**config.mk**
```make
export PLATFORM = ihp-sg13g2
export DESIGN_NAME = lcd_writer
export DESIGN_NICKNAME = d
export VERILOG_FILES = /design/src/rtl/lcd_writer.sv
export SDC_FILE = /design/constraint.sdc
export NUM_CORES = 1
export LEC_CHECK = 0
export ABC_AREA = 1
export ABC_CLOCK_PERIOD_IN_PS = 1600
export BUFFER_PORTS_ARGS = -buffer_cell sg13g2_buf_1
export CAP_MARGIN = 20
export CELL_PAD_IN_SITES_DETAIL_PLACEMENT = 2
export CELL_PAD_IN_SITES_GLOBAL_PLACEMENT = 2
export CORE_UTILIZATION = 35
export CTS_CLUSTER_DIAMETER = 100
export DETAILED_ROUTE_END_ITERATION = 7
export PLACE_DENSITY = 0.87
export SLEW_MARGIN = 20
export SYNTH_ARGS = -nofsm -noshare
export SYNTH_HDL_FRONTEND = slang
export SYNTH_SLANG_ARGS = --single-unit
export TNS_END_PERCENT = 5
```
**constraint.sdc**
```tcl
create_clock -name Clock -period 1.6 [get_ports Clock]
set_clock_uncertainty 0.2 [all_clocks]
set_input_delay 0.16 -clock Clock [delete_from_list [all_inputs] [get_ports Clock]]
set_output_delay 0.16 -clock Clock [all_outputs]
set_load 0.05 [all_outputs]
```
**src/rtl/lcd_writer.sv**
```systemverilog
// HD44780 4-bit write-only driver: power-on init, config bytes, then one byte per iWrite.
// Byte starts the cycle after acceptance; oReady is low (writes dropped) until the post-byte wait ends.
module lcd_writer #(
    parameter int P_POWERON = 750000,
    parameter int P_INIT_W1 = 205000,
    parameter int P_INIT_W2 = 5000,
    parameter int P_SETUP   = 2,
    parameter int P_EHIGH   = 12,
    parameter int P_GAP     = 50,
    parameter int P_CMD     = 2000,
    parameter int P_CLEAR   = 82000
) (
    input  logic       Clock,
    input  logic       Reset,
    input  logic [7:0] iData,
    input  logic       iRS,
    input  logic       iWrite,
    output logic       oReady,
    output logic       oLCD_E,
    output logic       oLCD_RS,
    output logic       oLCD_RW,
    output logic [3:0] oLCD_Data
);

    function automatic int imax(input int a, input int b);
        return (a > b) ? a : b;
    endfunction

    localparam int P_MAX = imax(imax(imax(P_POWERON, P_INIT_W1), imax(P_INIT_W2, P_SETUP)),
                                imax(imax(P_EHIGH, P_GAP), imax(P_CMD, P_CLEAR)));
    localparam int CW = ($clog2(P_MAX + 1) > 20) ? $clog2(P_MAX + 1) : 20;

    typedef enum logic [3:0] {
        PWR_WAIT, INIT_NIB, INIT_WAIT, CFG, IDLE, HI_NIB, GAP, LO_NIB, POST_WAIT
    } state_t;

    // Every wait lasts at least one cycle, even if a parameter is set to 0.
    function automatic logic [CW-1:0] ld(input int v);
        return (v < 1) ? CW'(1) : CW'(v);
    endfunction

    function automatic logic [7:0] cfg_byte(input logic [2:0] idx);
        case (idx)
            3'd0:    return 8'h28;
            3'd1:    return 8'h06;
            3'd2:    return 8'h0C;
            3'd3:    return 8'h01;
            default: return 8'h00;
        endcase
    endfunction

    state_t      state_q, state_d;
    logic [CW-1:0] cnt_q, cnt_d;
    logic        eph_q, eph_d;
    logic [1:0]  init_idx_q, init_idx_d;
    logic [2:0]  cfg_idx_q, cfg_idx_d;
    logic [7:0]  byte_q, byte_d;
    logic        rs_q, rs_d;
    logic        lcd_e_q, lcd_e_d;
    logic        lcd_rs_q, lcd_rs_d;
    logic [3:0]  lcd_dat_q, lcd_dat_d;
    logic        rdy_q, rdy_d;
    logic        cnt_last;

    always_comb begin
        state_d    = state_q;
        cnt_d      = cnt_q - CW'(1);
        eph_d      = eph_q;
        init_idx_d = init_idx_q;
        cfg_idx_d  = cfg_idx_q;
        byte_d     = byte_q;
        rs_d       = rs_q;
        cnt_last   = (cnt_q == CW'(1));

        case (state_q)
            PWR_WAIT: begin
                if (cnt_last) begin
                    state_d = INIT_NIB;
                    cnt_d   = ld(P_SETUP);
                    eph_d   = 1'b0;
                end
            end
            INIT_NIB, HI_NIB, LO_NIB: begin
                // eph_q splits each nibble into its setup window and its E-high window.
                if (cnt_last && !eph_q) begin
                    eph_d = 1'b1;
                    cnt_d = ld(P_EHIGH);
                end else if (cnt_last) begin
                    eph_d = 1'b0;
                    case (state_q)
                        INIT_NIB: begin
                            state_d = INIT_WAIT;
                            case (init_idx_q)
                                2'd0:    cnt_d = ld(P_INIT_W1);
                                2'd1:    cnt_d = ld(P_INIT_W2);
                                default: cnt_d = ld(P_CMD);
                            endcase
                        end
                        HI_NIB: begin
                            state_d = GAP;
                            cnt_d   = ld(P_GAP);
                        end
                        default: begin
                            state_d = POST_WAIT;
                            cnt_d   = (!rs_q && (byte_q == 8'h01 || byte_q == 8'h02))
                                      ? ld(P_CLEAR) : ld(P_CMD);
                        end
                    endcase
                end
            end
            INIT_WAIT: begin
                if (cnt_last && init_idx_q == 2'd3) begin
                    state_d = CFG;
                end else if (cnt_last) begin
                    state_d    = INIT_NIB;
                    init_idx_d = init_idx_q + 2'd1;
                    cnt_d      = ld(P_SETUP);
                end
            end
            CFG: begin
                state_d   = HI_NIB;
                byte_d    = cfg_byte(cfg_idx_q);
                rs_d      = 1'b0;
                cfg_idx_d = cfg_idx_q + 3'd1;
                cnt_d     = ld(P_SETUP);
                eph_d     = 1'b0;
            end
            IDLE: begin
                cnt_d = cnt_q;
                if (iWrite) begin
                    state_d = HI_NIB;
                    byte_d  = iData;
                    rs_d    = iRS;
                    cnt_d   = ld(P_SETUP);
                    eph_d   = 1'b0;
                end
            end
            GAP: begin
                if (cnt_last) begin
                    state_d = LO_NIB;
                    cnt_d   = ld(P_SETUP);
                end
            end
            POST_WAIT: begin
                if (cnt_last) begin
                    state_d = (cfg_idx_q < 3'd4) ? CFG : IDLE;
                end
            end
            default: begin
                state_d = PWR_WAIT;
                cnt_d   = ld(P_POWERON);
            end
        endcase
    end

    // Pins are registered from next-state values so they switch on the same edge as the FSM.
    always_comb begin
        lcd_dat_d = lcd_dat_q;
        lcd_rs_d  = lcd_rs_q;
        lcd_e_d   = eph_d && (state_d == INIT_NIB || state_d == HI_NIB || state_d == LO_NIB);
        rdy_d     = (state_d == IDLE);
        case (state_d)
            INIT_NIB: begin
                lcd_dat_d = (init_idx_d == 2'd3) ? 4'h2 : 4'h3;
                lcd_rs_d  = 1'b0;
            end
            HI_NIB: begin
                lcd_dat_d = byte_d[7:4];
                lcd_rs_d  = rs_d;
            end
            LO_NIB: begin
                lcd_dat_d = byte_d[3:0];
                lcd_rs_d  = rs_d;
            end
            default: ;
        endcase
    end

    always_ff @(posedge Clock) begin
        if (Reset) begin
            state_q    <= PWR_WAIT;
            cnt_q      <= ld(P_POWERON);
            eph_q      <= 1'b0;
            init_idx_q <= 2'd0;
            cfg_idx_q  <= 3'd0;
            byte_q     <= 8'h00;
            rs_q       <= 1'b0;
            lcd_e_q    <= 1'b0;
            lcd_rs_q   <= 1'b0;
            lcd_dat_q  <= 4'h0;
            rdy_q      <= 1'b0;
        end else begin
            state_q    <= state_d;
            cnt_q      <= cnt_d;
            eph_q      <= eph_d;
            init_idx_q <= init_idx_d;
            cfg_idx_q  <= cfg_idx_d;
            byte_q     <= byte_d;
            rs_q       <= rs_d;
            lcd_e_q    <= lcd_e_d;
            lcd_rs_q   <= lcd_rs_d;
            lcd_dat_q  <= lcd_dat_d;
            rdy_q      <= rdy_d;
        end
    end

    assign oReady    = rdy_q;
    assign oLCD_E    = lcd_e_q;
    assign oLCD_RS   = lcd_rs_q;
    assign oLCD_RW   = 1'b0;
    assign oLCD_Data = lcd_dat_q;

endmodule

```
## After elaboration in Yosys (flattened, before gate mapping)

Index checks and enable logic that the tools add are counted.

| word-level totals | value |
|---|---|
| word-level logic and storage cells | 88 |
| flip-flop bits (word level) | 46 |
| bits of input ports | 12 |
| output and inout bits | 8 |

| operators by class | value |
|---|---|
| multiplexer cells | 34 |
| $add $sub $neg | 3 |
| equality and inequality tests | 22 |
| $lt $le $gt $ge | 1 |
| reduce and logical (&&, ||, !) cells | 17 |

Operators with widths:

| operator | number |
|---|---|
| $pmux 20 s6 | 1 |
| $mux 20 | 5 |
| $pmux 20 s2 | 1 |
| $pmux 18 s2 | 1 |
| $eq 4x3->1 const B | 7 |
| $mux 4 | 7 |
| $pmux 4 s7 | 1 |
| $pmux 6 s4 | 1 |
| $eq 20x1->1 const B | 1 |
| $sub 20x1->20 const B | 1 |
| $mux 17 | 1 |
| $pmux 8 s2 | 1 |
| $pmux 4 s3 | 1 |
| $eq 4x1->1 const B | 2 |
| $eq 4x2->1 const B | 2 |
| $eq 8x1->1 const B | 1 |
| $eq 8x2->1 const B | 1 |
| $mux 8 | 1 |
| $pmux 4 s2 | 1 |
| $eq 3x2->1 const B | 2 |
| $mux 2 | 3 |
| $mux 1 | 5 |
| $eq 2x2->1 const B | 2 |
| $eq 4x4->1 const B | 1 |
| 19 further kinds | 27 |

## Logic depth before layout (Yosys ltp)

Gate-level depths: netlist of run 1.

| logic depth | value |
|---|---|
| depth in word-level cells | 9 |
| depth in mapped cells | 16 |
| depth with buffers taken out | 15 |

## Worst setup path before layout of run 1

No wires, ideal clock.

| timing path | value |
|---|---|
| path type | reg-to-reg |
| from | register cnt_q[0] |
| to | register cnt_q[17] |
| arrival time | 1194 ps |
| period minus slack after synthesis | 1515 ps |
| setup slack | 85 ps |
| stages on the path, launching flop included | 14 |
| path buffers | 0 |
| setup time | 122 ps |
| required time | 1278 ps |
| cell sequence | dfrbpq_1 -> nor2_2 -> nand2_2 -> nor2_2 -> inv_2 -> nor2_2 -> inv_2 -> nor2_2 -> nand3_1 -> nor2_2 -> nand2_2 -> o21ai_1 -> a21oi_1 -> nand2b_1 |

| on the way | value |
|---|---|
| word-level cells in the longest chain between the ends | 4 |
| elaborated cells on any way between the ends | 9 |
| those cells by class | 1 x add/sub; 1 x eq/ne; 5 x mux; 2 x reduce/logical |

Ends and longest elaborated chain:

| what | RTL line | text |
|---|---|---|
| start: declaration | 53 | `logic [CW-1:0] cnt_q, cnt_d;` |
| start signal: assignment | 182 | `cnt_q <= ld(P_POWERON);` |
| start signal: assignment | 194 | `cnt_q <= cnt_d;` |
| $sub 20x1->20 / $eq 20x1->1 (equally long branches) | 67, 73 |  |
| $mux 20 (tied with other cells) | 88 | `end else if (cnt_last) begin` |
| $mux 20 (on tied branches) | 85, 112 |  |
| $pmux 20 s6 * | 75 | `case (state_q)` |

Every way passes the cells marked *; elsewhere a longest branch is shown, timed or not.
A chain may end at the register's enable or synchronous reset.

## Worst setup path in the final report of run 1

| timing path | value |
|---|---|
| from | register cnt_q[19] |
| to | register lcd_dat_q[2] (netlist: oLCD_Data[2]) |

| on the way | value |
|---|---|
| word-level cells in the longest chain between the ends | 6 |
| elaborated cells on any way between the ends | 15 |
| those cells by class | 4 x eq/ne; 8 x mux; 3 x reduce/logical |

Ends and longest elaborated chain:

| what | RTL line | text |
|---|---|---|
| $eq 20x1->1 * | 73 | `cnt_last = (cnt_q == CW'(1));` |
| $mux 4 (tied with other cells) | 77, 114 |  |
| $mux 4 (on tied branches) | 112, 85 |  |
| $pmux 4 s7 * | 75 |  |
| $eq 4x3->1 / $eq 4x1->1 (equally long branches) | 162 | `case (state_d)` |
| $pmux 4 s3 / $reduce_bool 3->1 (equally long branches) | n/a |  |
| end signal: assignment | 202 | `lcd_dat_q <= lcd_dat_d;` |
| end: declaration | 61 | `logic [3:0] lcd_dat_q, lcd_dat_d;` |

Marked as above.

==> results.sh, run 1 <==
export IMPL_layout_nets=599
export IMPL_die_height_um=158.2
export IMPL_violations="setup timing"
export IMPL_drv_cap=0
export IMPL_antenna_cells=0
export IMPL_dieArea_um2=25010
export IMPL_cts_sinks=46
export IMPL_synth_top_cell_area_share_pct=42.45
export IMPL_cts_tree="built"
export IMPL_status="complete, but fails checks"
export IMPL_finalPower_mw=2.604
export IMPL_drv_fanout=0
export IMPL_max_slew_margin_pct=88.17
export IMPL_path_class="reg2reg"
export IMPL_grt_max_degree=9
export IMPL_core_region_area_um2=14860
export IMPL_cp_common_cell="nor2_2"
export IMPL_wl_per_cell_um=30.60
export IMPL_root_buffer="buf_4"
export IMPL_pin_count=20
export IMPL_p_per_area_nw_per_um2=373.1
export IMPL_n_fill_cell=1062
export IMPL_drc=0
export IMPL_dr_pass1_iters=4
export IMPL_cp_start_kind="flip-flop"
export IMPL_tightest_slew_ns=0.2965
export IMPL_clockBufferDepth=2
export IMPL_grt_pass1_wl_um=24790
export IMPL_cpPeakStageDelay_ns=0.22
export IMPL_setup_viol=28
export IMPL_cp_arrival_ns=1.95
export IMPL_ys_flop_type="dfrbpq_1"
export IMPL_cp_max_fo=5
export IMPL_htree_levels=3
export IMPL_place_hpwl_um=11930
export IMPL_clk_pin_slew_ns=0.06
export IMPL_timing_final_crit_share_pct=127.3
export IMPL_fin_cells=587
export IMPL_initial_core_util_pct=35.72
export IMPL_rsz0062_at_grt="yes"
export IMPL_min_path_type="in2reg"
export IMPL_routed_wl_um=17960
export IMPL_overflow=0
export IMPL_yosysWarnings=1
export IMPL_crit_chain="nor2_2, nand2_2, nor2_2, nand3_1, buf_2, nand2_2, nand2_1, nand2_1, nand3_1, buf_8, nor2_2, nand2b_1, nand2_2, nor2_2, nor2_2"
export IMPL_final_min_clock_period_ns=2.037
export IMPL_numCtsBuffers=9
export IMPL_ys_top_cells_by_area="dfrbpq_1 42%, nand2_1 8.2%, nor2_1 8.2%"
export IMPL_gp_congestion=0.4924
export IMPL_fmax_mhz=490.8
export IMPL_yosysSeqAreaShare_pct=42.45
export IMPL_netlist_area_um2=5309
export IMPL_port_buffer_count=18
export IMPL_synthCells=400
export IMPL_crit_required_ns=1.52
export IMPL_ys_ff_latch=46
export IMPL_avgSynthCellArea_um2=13.27
export IMPL_hold_viol=0
export IMPL_viasPerCell=5.993
export IMPL_end_kind="flip-flop"
export IMPL_drive_gt1_share_pct=17.38
export IMPL_placedCellCount=550
export IMPL_ir_drop_mv=4.581
export IMPL_syn_to_final_growth_pct=31.48
export IMPL_nWellTaps=0
export IMPL_drtIter0Drc=245
export IMPL_clock_latency_ns=0.25
export IMPL_vias=3518
export IMPL_layout_setup_ws_ns=-0.4373
export IMPL_grt_pass1_vias=3556
export IMPL_cpMaxStageDelayCell="dfrbpq_1"
export IMPL_leakage_nw=501.2
export IMPL_drv_slew=0
export IMPL_grt_usage_pct=9.028
export IMPL_antenna_found_initial=0
export IMPL_antenna_left=0
export IMPL_rows=32
export IMPL_synth_cell_types=31
export IMPL_dieWidth_um=158.2
export IMPL_yosys_area_top_type="dfrbpq_1"
[registers in the layout, indices dropped and copies added (netlist names)]
register	cells
byte_q	8
cfg_idx_q	3
cnt_q	20
eph_q	1
init_idx_q	2
oLCD_Data	4
oLCD_E	1
oLCD_RS	1
oReady	1
rs_q	1
state_q	4
[where the power goes]
| group | internal [mW] | switching (mW) | total [mW] |
|---|---|---|---|
| clock network | 0.211 | 0.289 | 0.501 |
| logic | 0.175 | 0.290 | 0.465 |
| registers | 1.61 | 0.0293 | 1.64 |
[metal layers]
metal   vias to the layer above  track usage (%)  wire length [um]
Metal5                        -                0                 0
Metal4                        0           0.2199              1255
Metal1                     1682                -                 -
Metal2                     1676            25.22             10390
Metal3                      160            12.19              6311
[per-stage QoR]
stage,worst slack (ns),TNS (ns),util [%],hold WS (ns),cell area (um2)
after floorplan,0.08463,0,-,0.08802,5636
after global placement,-0.1856,-2.461,43.05,0.09654,6399
after detailed placement,-0.2421,-3.321,43.05,0.1098,6399
after CTS,-0.1737,-1.758,45.83,0.002855,6811
after global routing,-0.5610,-9.649,46.96,0.03068,6980
final,-0.4373,-6.288,46.96,0.02363,6980
[area by class of cell]
cell class / instances / area, um2 / area share [%]
inverters: 41 / 239.5 / 3.431
multi-input cells: 300 / 2825 / 40.47
tie cells: 47 / 341.1 / 4.887
flip-flops and latches: 46 / 2264 / 32.44
repair buffers: 142 / 1168 / 16.74
clock buffers: 9 / 130.6 / 1.872
clock inverters: 2 / 10.89 / 0.1560
[logic make-up after synthesis]
kind of cell / share of synthesized area, %
AOI/OAI and AO/OA: 13.02
xor gates and xnor gates: 2.461
buffers and inverters: 6.357
DFF: 42.45
other: 0.2734
and+or+nand+nor: 35.44
[critical path: cells and delay by family (launching register included)]
kind,cells,cell delay [ns]
DFF,1,0.22
and+or+nand+nor,13,1.23
buffers and inverters,2,0.25
[synthesized netlist by cell type (all sizes together), types with 6 or more instances]
cell type / instances
nand2b: 9
o21ai: 23
nor2b: 9
inv: 41
nand3: 24
a22oi: 6
dfrbpq: 46
nand2: 70
buf: 11
nor2: 78
a21oi: 33
a221oi: 6
nor3: 19
[path summary, 6_finish.rpt]
path              slack, ns    startpoint  cells past startpoint            to
setup / recovery      -0.44     cnt_q[19]                     15  oLCD_Data[2]
hold / removal         0.02      iData[2]                      3     byte_q[2]
hold reg to reg        0.13  oLCD_Data[1]                      2  oLCD_Data[1]
setup reg to reg      -0.44     cnt_q[19]                     15  oLCD_Data[2]
[cells in the final DEF, fill, tap and decap left out]
master | synthesis | layout
a21o_1 | 2 | 2
a21oi_1 | 32 | 29
a21oi_2 | 1 | 4
a221oi_1 | 6 | 6
a22oi_1 | 6 | 6
and2_1 | 5 | 5
buf_1 | 7 | 118
buf_2 | 1 | 14
buf_4 | 3 | 9
buf_8 | 0 | 3
dfrbpq_1 | 46 | 40
dfrbpq_2 | 0 | 6
dlygate4sd3_1 | 0 | 7
inv_1 | 37 | 36
inv_2 | 3 | 6
inv_4 | 1 | 1
nand2_1 | 60 | 50
nand2_2 | 10 | 20
nand2b_1 | 6 | 6
nand2b_2 | 3 | 3
nand3_1 | 24 | 24
nand4_1 | 5 | 5
nor2_1 | 60 | 50
nor2_2 | 18 | 28
nor2b_1 | 7 | 6
nor2b_2 | 2 | 3
nor3_1 | 18 | 14
nor3_2 | 1 | 5
nor4_1 | 2 | 2
o21ai_1 | 23 | 23
tiehi | 1 | 46
tielo | 1 | 1
xnor2_1 | 4 | 4
xor2_1 | 5 | 5
[what timing repair did]
item / 4_1_cts / 5_1_grt
hold endpoints to repair: 8 / 0
hold buffers: 7 / 0
gates cloned: 0 / 0
pin swaps: 12 / 22
setup buffers: 8 / 11
endpoints found under the setup margin: 27 / 36
resized for setup: 28 / 22
Note: power is estimated with default switching activity, not from simulation.
==> run 2, diff against run 1 <==
- TNS_END_PERCENT: 5 -> unset
==> run 2 against run 1 <==
The run still ends with setup timing unresolved. Register-to-register slack better by 0.08 ns. Combinational power up 8.6%. Critical path type unchanged. Cell area up 7.9%. First-iteration DRC count up 10%. Die area unchanged. Total power up 2.0%. Clock power up 2%. Fmax up 4.1%. Via count up 8.1%. Flip-flop and latch count unchanged.
==> results.sh, run 2 (synthesis gave the netlist of run 1 again) <==
export IMPL_finalPower_mw=2.656
export IMPL_layout_nets=630
export IMPL_cp_arrival_ns=1.88
export IMPL_drtIter0Drc=270
export IMPL_clockBufferDepth=2
export IMPL_initial_core_util_pct=35.72
export IMPL_overflow=0
export IMPL_numCtsBuffers=9
export IMPL_grt_max_degree=9
export IMPL_grt_pass1_wl_um=27710
export IMPL_setup_viol=27
export IMPL_final_util_pct=50.68
export IMPL_core_region_area_um2=14860
export IMPL_violations="setup timing"
export IMPL_drive_gt1_share_pct=28.32
export IMPL_syn_to_final_growth_pct=41.90
export IMPL_largest_reg_flops=20
export IMPL_status="complete, but fails checks"
export IMPL_p_per_area_nw_per_um2=352.6
export IMPL_crit_required_ns=1.52
export IMPL_final_min_clock_period_ns=1.957
export IMPL_final_cell_mix="125 x buf_1, 46 x tiehi, 42 x nor2_2"
export IMPL_routed_wl_um=19940
export IMPL_cts_sinks=46
export IMPL_hold_viol=0
export IMPL_max_slew_margin_pct=89.98
export IMPL_vias=3804
export IMPL_nWellTaps=0
export IMPL_crit_chain="nor2_1, nand2_2, nor2_2, nand3_1, buf_2, nand2_2, nand2_2, a21oi_2, nand3_1, buf_8, nor2_2, nand2b_1, nand2_2, nor2_2, nor2_2"
export IMPL_drc=0
export IMPL_antenna_cells=0
export IMPL_cp_start_kind="flip-flop"
export IMPL_crit_family="simple AND/OR/NAND/NOR gates"
export IMPL_top_register="cnt_q"
export IMPL_drv_fanout=0
export IMPL_layout_setup_ws_ns=-0.3575
export IMPL_dpl_worst_slack_ns=-0.2421
export IMPL_mostFrequentLayoutCell="buf_1"
export IMPL_grt_usage_pct=10.18
export IMPL_grt_pass1_vias=3724
export IMPL_dieWidth_um=158.2
export IMPL_htree_levels=3
export IMPL_root_buffer="buf_4"
export IMPL_rsz0062_at_grt="yes"
export IMPL_cp_max_fo=5
export IMPL_rows=32
export IMPL_min_path_type="in2reg"
export IMPL_viasPerCell=6.155
export IMPL_ir_drop_mv=9.387
export IMPL_port_buffer_count=18
export IMPL_cpMaxStageDelayCell="dfrbpq_2"
export IMPL_path_class="reg2reg"
export IMPL_drv_slew=0
export IMPL_cpPeakStageDelay_ns=0.21
export IMPL_tightest_slew_ns=0.2513
export IMPL_leakage_nw=482.2
export IMPL_regToRegSetupSlack_ns=-0.36
export IMPL_dr_pass1_iters=4
export IMPL_pin_count=20
export IMPL_clock_latency_ns=0.25
export IMPL_fmax_mhz=510.9
export IMPL_largest_registers="cnt_q x20, byte_q x8"
export IMPL_path_buf_inv=2
export IMPL_antenna_found_initial=0
export IMPL_dieArea_um2=25010
export IMPL_antenna_left=0
export IMPL_end_kind="flip-flop"
export IMPL_timing_final_crit_share_pct=122.3
export IMPL_gp_congestion=0.4924
export IMPL_drv_cap=0
export IMPL_wl_per_cell_um=32.26
export IMPL_clk_pin_slew_ns=0.06
export IMPL_die_height_um=158.2
export IMPL_place_hpwl_um=11930
export IMPL_cts_tree="built"
[run 2: tightest hold or removal path, cell delays in order]
cell and delay [ns]:
buf_1 0.07, a221oi_1 0.11, nor2_1 0.06
[run 2: final timing paths]
path / startpoint / end / cells past startpoint
worst max-delay path: cnt_q[7] / oLCD_Data[3] / 15
worst min-delay path: iData[1] / byte_q[1] / 3
worst max register to register: cnt_q[7] / oLCD_Data[3] / 15
worst min register to register: oLCD_RS / oLCD_RS / 2
[run 2: timing repair]
action	4_1_cts	5_1_grt
setup buffers	29	30
hold buffers	7	0
gates resized for setup	47	77
setup endpoints to repair	27	39
hold endpoints to repair	8	0
pin swaps	28	44
[run 2: final cells by class]
type                    count  area, um2
tie cells                  47      341.1
fillers                  1005       7330
repair buffers            173       1517
inverters                  41      243.1
clock inverters             2      10.89
multi-input cells         300       3021
clock buffers               9      130.6
flip-flops and latches     46       2270
[run 2: where the power goes]
part           switching [mW]  internal [mW]
Combinational           0.308          0.197
Sequential             0.0298           1.61
Clock                   0.299          0.211
Total                   0.636           2.02
[run 2: per-stage QoR]
stage                     instances  cell area, um2  hold slack [ns]  TNS, ns
final                           618            7533          0.02879   -5.131
after global routing            618            7533          0.04137   -8.339
after CTS                       596            7065         0.002855   -1.335
after detailed placement        550            6399           0.1098   -3.321
after global placement          550            6399          0.09654   -2.461
after floorplan                 445            5636          0.08802        0
[run 2: routing by layer]
metal | GRT usage, % | part of all wire (%) | up-vias | routed length [um]
Metal5 | 0 | 0.0050 | - | 1
Metal3 | 13.33 | 35 | 198 | 7061
Metal2 | 28.77 | 55 | 1872 | 10980
Metal4 | 0.4581 | 9.5 | 2 | 1893
Metal1 | - | - | 1732 | -
